`src/rtl/column_prefetch.sv`:
```
// Column prefetcher: streams one texture column from ROM into a back line buffer
// and exposes it to the strip driver only after a refresh wrap, brightness-scaled.
module column_prefetch #(
    parameter int LED_COUNT  = 52,
    parameter int TEX_WIDTH  = 64,
    parameter int NUM_FRAMES = 30,
    parameter int ADDR_W     = 17,
    parameter int PX_W       = 6
) (
    input  logic              clk,
    input  logic              reset,
    input  logic [5:0]        col,
    input  logic [7:0]        frame_idx,
    input  logic [1:0]        brightness,
    output logic [ADDR_W-1:0] rom_addr,
    input  logic [23:0]       rom_data,
    input  logic [PX_W-1:0]   rd_idx,
    output logic [23:0]       rd_pixel,
    output logic              fill_busy,
    output logic              swap_pulse
);
    typedef enum logic [1:0] {IDLE, FILL, DRAIN} state_t;

    localparam logic [ADDR_W-1:0] FRAME_STRIDE = ADDR_W'(TEX_WIDTH * LED_COUNT);
    localparam logic [ADDR_W-1:0] ROW_STRIDE   = ADDR_W'(TEX_WIDTH);
    localparam logic [PX_W-1:0]   LAST_PX      = PX_W'(LED_COUNT - 1);

    state_t state_reg, state_next;

    logic [5:0]      last_col_reg, req_col_reg;
    logic [7:0]      last_frame_reg, req_frame_reg;
    logic [PX_W-1:0] px_cnt_reg, wr_idx_reg, last_rd_reg;
    logic            wr_en_reg, force_fill_reg, pending_swap_reg;
    logic            front_sel_reg, front_valid_reg;

    logic            request, wrap, swap_now;
    logic            start_fill, issue_addr, finish_fill;
    logic [7:0]      frame_eff;
    logic [PX_W-1:0] rd_safe;
    logic [23:0]     rd_word, rd_scaled;

    // Both line buffers share one array; the select bit picks front vs back.
    logic [23:0] line_mem [0:1][0:LED_COUNT-1];

    assign frame_eff = (32'(frame_idx) >= NUM_FRAMES) ? 8'd0 : frame_idx;
    assign request   = force_fill_reg || (col != last_col_reg) || (frame_idx != last_frame_reg);
    assign wrap      = (last_rd_reg == LAST_PX) && (rd_idx == '0);
    assign swap_now  = wrap && pending_swap_reg;
    assign rd_safe   = (32'(rd_idx) < LED_COUNT) ? rd_idx : '0;
    assign rd_word   = line_mem[front_sel_reg][rd_safe];

    genvar gi;
    generate
        for (gi = 0; gi < 3; gi++) begin : g_scale
            assign rd_scaled[gi*8 +: 8] = rd_word[gi*8 +: 8] >> brightness;
        end
    endgenerate

    always_ff @(posedge clk) begin
        if (!reset) begin
            state_reg <= IDLE;
        end else begin
            state_reg <= state_next;
        end
    end

    // Any new request preempts an in-flight fill; only an uninterrupted fill drains.
    always_comb begin
        state_next  = state_reg;
        start_fill  = 1'b0;
        issue_addr  = 1'b0;
        finish_fill = 1'b0;
        case (state_reg)
            IDLE: begin
                if (request) begin
                    start_fill = 1'b1;
                    state_next = FILL;
                end
            end
            FILL: begin
                if (request) begin
                    start_fill = 1'b1;
                end else begin
                    issue_addr = 1'b1;
                    if (px_cnt_reg == LAST_PX) begin
                        state_next = DRAIN;
                    end
                end
            end
            DRAIN: begin
                if (request) begin
                    start_fill = 1'b1;
                    state_next = FILL;
                end else begin
                    finish_fill = 1'b1;
                    state_next  = IDLE;
                end
            end
            default: state_next = IDLE;
        endcase
    end

    always_ff @(posedge clk) begin
        if (!reset) begin
            rom_addr         <= '0;
            rd_pixel         <= '0;
            fill_busy        <= 1'b0;
            swap_pulse       <= 1'b0;
            front_sel_reg    <= 1'b0;
            front_valid_reg  <= 1'b0;
            pending_swap_reg <= 1'b0;
            force_fill_reg   <= 1'b1;
            last_col_reg     <= '0;
            last_frame_reg   <= '0;
            last_rd_reg      <= '0;
            req_col_reg      <= '0;
            req_frame_reg    <= '0;
            px_cnt_reg       <= '0;
            wr_idx_reg       <= '0;
            wr_en_reg        <= 1'b0;
        end else begin
            last_col_reg   <= col;
            last_frame_reg <= frame_idx;
            last_rd_reg    <= rd_idx;
            wr_en_reg      <= issue_addr;
            swap_pulse     <= swap_now;
            rd_pixel       <= (front_valid_reg && (32'(rd_idx) < LED_COUNT)) ? rd_scaled : 24'd0;

            if (start_fill) begin
                req_col_reg      <= col;
                req_frame_reg    <= frame_eff;
                px_cnt_reg       <= '0;
                force_fill_reg   <= 1'b0;
                pending_swap_reg <= 1'b0;
                fill_busy        <= 1'b1;
            end
            if (issue_addr) begin
                rom_addr   <= ADDR_W'(req_frame_reg) * FRAME_STRIDE
                            + ADDR_W'(px_cnt_reg) * ROW_STRIDE
                            + ADDR_W'(req_col_reg);
                px_cnt_reg <= px_cnt_reg + 1'b1;
                wr_idx_reg <= px_cnt_reg;
            end
            if (finish_fill) begin
                pending_swap_reg <= 1'b1;
                fill_busy        <= 1'b0;
            end
            if (swap_now) begin
                front_sel_reg    <= !front_sel_reg;
                front_valid_reg  <= 1'b1;
                pending_swap_reg <= 1'b0;
            end
        end
    end

    // ROM data arrives one cycle after its address, hence the delayed write index.
    always_ff @(posedge clk) begin
        if (wr_en_reg) begin
            line_mem[!front_sel_reg][wr_idx_reg] <= rom_data;
        end
    end
endmodule

```
`config.mk`:
```
export PLATFORM = asap7
export DESIGN_NAME = column_prefetch
export DESIGN_NICKNAME = d
export VERILOG_FILES = /design/src/rtl/column_prefetch.sv
export SDC_FILE = /design/constraint.sdc
export NUM_CORES = 2
export LEC_CHECK = 0
export BUFFER_PORTS_ARGS = -buffer_cell BUFx2_ASAP7_75t_R
export CORE_MARGIN = 1
export CORE_UTILIZATION = 41
export CORNER = TC
export CTS_CLUSTER_SIZE = 25
export DETAILED_ROUTE_END_ITERATION = 6
export PLACE_DENSITY_LB_ADDON = 0.08
export SYNTH_ARGS = -nofsm -noshare
export SYNTH_HDL_FRONTEND = slang
export SYNTH_SLANG_ARGS = --single-unit
```
`constraint.sdc`:
```
# times in ps, capacitances in fF
create_clock -name clk -period 720 [get_ports clk]
set_input_delay 72 -clock clk [delete_from_list [all_inputs] [get_ports clk]]
set_output_delay 72 -clock clk [all_outputs]
set_load 10 [all_outputs]
```
==> qor.yml <==
status: "finished with violations"
violations: "max-slew violations"
drtAntennaViolNets: 0
end_kind: "register"
clk-insertion-delay-late_ps: 127
cts_tree: "built"
grt_pass1_vias: 104000
seq_area_sq_um: 755
grtUsageTotal: 0.139
avgSynthCellArea_sq_um: 0.130
initial_utilization: 0.412
hp-start: "rom_data[4]"
setup_viol: 0
first_iter_violations: 2838
tightest_slew_ps: 333
synth.cell_area_sq_um: 1750
ys_warn_count: 1
syn-num-nets: 13500
m4_length_um: 5760
path_max_fanout: 134
core-area_sq_um: 4240
period_share: 0.918
via_per_inst: 9.12
ys_types: 46
power.share.clock: 0.461
drive_gt1_frac: 0.198
timing.rr.end: "rd_pixel[12]"
vias: 124000
timing.fmax_ghz: 1.51
synth_ff_type: "DFFHQNx1"
fin_util: 0.426
numCtsBuffers: 155
routed_wl_um: 55000
p_sw_frac: 0.221
top_regs: "line_mem x2496, rd_pixel x24, rom_addr x17"
place_congestion: 0.603
die-area_sq_um: 4530
hold_path.class: "input pin to register"
ys_seq_area_frac: 0.432
ir_drop_uv: 4730
seq_power_share: 0.477
top_layer_used: "M6"
startpoint_type: "register"
rows: 241
largest_reg_flops: 2496
p_leak_nw: 1850
fin_area_sq_um: 1810
placed_area_sq_um: 1710
cts_root_buffer: "BUFx16f"
grt_max_degree: 168
r2r_slack_ps: 59
post-route-drc-count: 0
path_clk_slew_ps: 18
die_h_um: 67.3
final_common_cell: "AO21x1"
worst-endpoint-arrival_ps: 771
ioPinCount: 91
io_buffers: 90
worstSetupPathType: "register to register"
rsz0062_at_grt: "no"
hold_depth: 3
fin_skew_ps: 12.9
reg2regPathDepth: 11
slew_viol_final: 17
multiInputGateArea_sq_um: 868
period_minus_slack_ps: 661
cts_resized: 0
maxSlewHeadroom: -0.0406
cp_data_required_time_ps: 830
drv_cap: 0
timing.final.hold_violations: 0
antenna_cells: 0
fillers: 19800
grt.overflow.total: 0
synth_cells: 13500
intPower_mw: 6.97
dr.pass1.iters: 4
area_growth_pct: 3.34
die_x_um: 67.3
dp_hpwl_um: 34400
cts_buffer_depth: 4
share_comb_of_total_power: 0.062
wl_m3_um: 25600
htree_levels: 4
clock-sinks: 2588
grt_pass1_wl_um: 74900
nNetsFinal: 12800
setup_slack_ps: 59.0
tns_ps: 0
final_cell_mix: "AO21x1 (2897), DFFHQNx1 (2587), NOR2x1 (2527)"
hold-path-endpoint: "line_mem[1][268]"
switchingPower_mw: 1.98
top_register: "line_mem"
wl_m2_um: 22600
synthArstFlopShare: 0
synth-seq-cells: 2588
pre_cts_slack_ps: 79.1
p_per_area_nw_per_um2: 4950
routedWlPerCell_um: 4.04
metal layers:
metal,global-route usage,vias up
M3,0.276,7538
M2,0.339,71900
M7,0,-
M1,-,44300
M5,0.0185,4
M6,0,0
M4,0.0442,564
Yosys cell counts (all sizes together), types with 16 or more instances:
master,count,area share
AND2,518,0.026
AND3,252,0.013
AND4,44,0.0026
AO21,2898,0.14
AO211,33,0.0044
AO22,20,0.0015
AO221,171,0.014
AO32,52,0.0035
AOI21,119,0.0079
AOI211,160,0.016
BUF,1385,0.059
DFFHQN,2588,0.43
INV,548,0.014
NAND2,541,0.027
NOR2,2529,0.13
OA21,368,0.021
OA211,525,0.035
OA22,28,0.0023
OA221,53,0.0071
OA31,16,0.0020
OA33,49,0.0041
OAI21,89,0.0059
OR2,85,0.0043
OR3,188,0.0094
OR4,75,0.0044
OR5,36,0.0024
XOR2,16,0.0015
stage by stage:
step / power (mW) / cells / hold slack [ps]
after global routing: 9.09 / 13600 / 16.3
final: 8.95 / 13600 / 27.7
after detailed placement: 4.95 / 13300 / 55.9
after CTS: 8.96 / 13600 / 0.523
after floorplan: 4.79 / 13500 / 53.1
after global placement: 4.95 / 13300 / 55.7
cell families after synthesis:
kind of cell / after synthesis / share of synthesized area
buffers and inverters: 1933 / 0.0722
flip-flops: 2588 / 0.432
adder cells (fa/ha/maj): 6 / 0.000659
AND/OR/NAND/NOR: 4289 / 0.217
AO/OA/AOI/OAI: 4639 / 0.276
XOR/XNOR: 26 / 0.00238
repair_timing:
action	CTS	global route
hold buffers	102	0
setup endpoints to repair	0	0
setup buffers	0	0
hold endpoints to repair	415	0
worst max-delay path by stage:
stage                                 from      endpoint  slack (ps)  cells past startpoint
after floorplan           req_frame_reg[1]  rom_addr[16]         252                     12
after global placement           rd_idx[2]   rd_pixel[6]          79                     12
after detailed placement         rd_idx[2]   rd_pixel[0]          79                     11
after CTS                         register   rd_pixel[8]          88                     11
after global routing              register   rd_pixel[8]          53                     11
final                             register  rd_pixel[12]          59                     11
power groups by stage:
stage          Combinational, mW  Sequential, mW  Clock (mW)
6_report                   0.556            4.27        4.12
5_1_grt                    0.570            4.26        4.27
4_1_cts                    0.546            4.27        4.14
3_5_place_dp               0.534            4.41           0
3_3_place_gp               0.534            4.41           0
2_1_floorplan              0.383            4.41           0
area by class of cell:
type | count | share of cell area
inverters | 548 | 0.0134
flip-flops and latches | 2588 | 0.418
clock inverters | 28 | 0.00153
well taps | 725 | 0.0117
clock buffers | 238 | 0.0448
repair buffers | 542 | 0.0308
multi-input cells | 8960 | 0.480
critical path, stage by stage, from the launching register on:
cell      delay [ps]
DFFHQNx3         125
BUFx24            60
BUFx24            49
AND2x2            60
AO21x1            23
OR2x2             25
AO32x1            49
OR3x1             36
OA211x2           34
OAI22x1           23
OA21x2            30
AO22x2            25
Note: power is estimated with default switching activity, not from simulation.
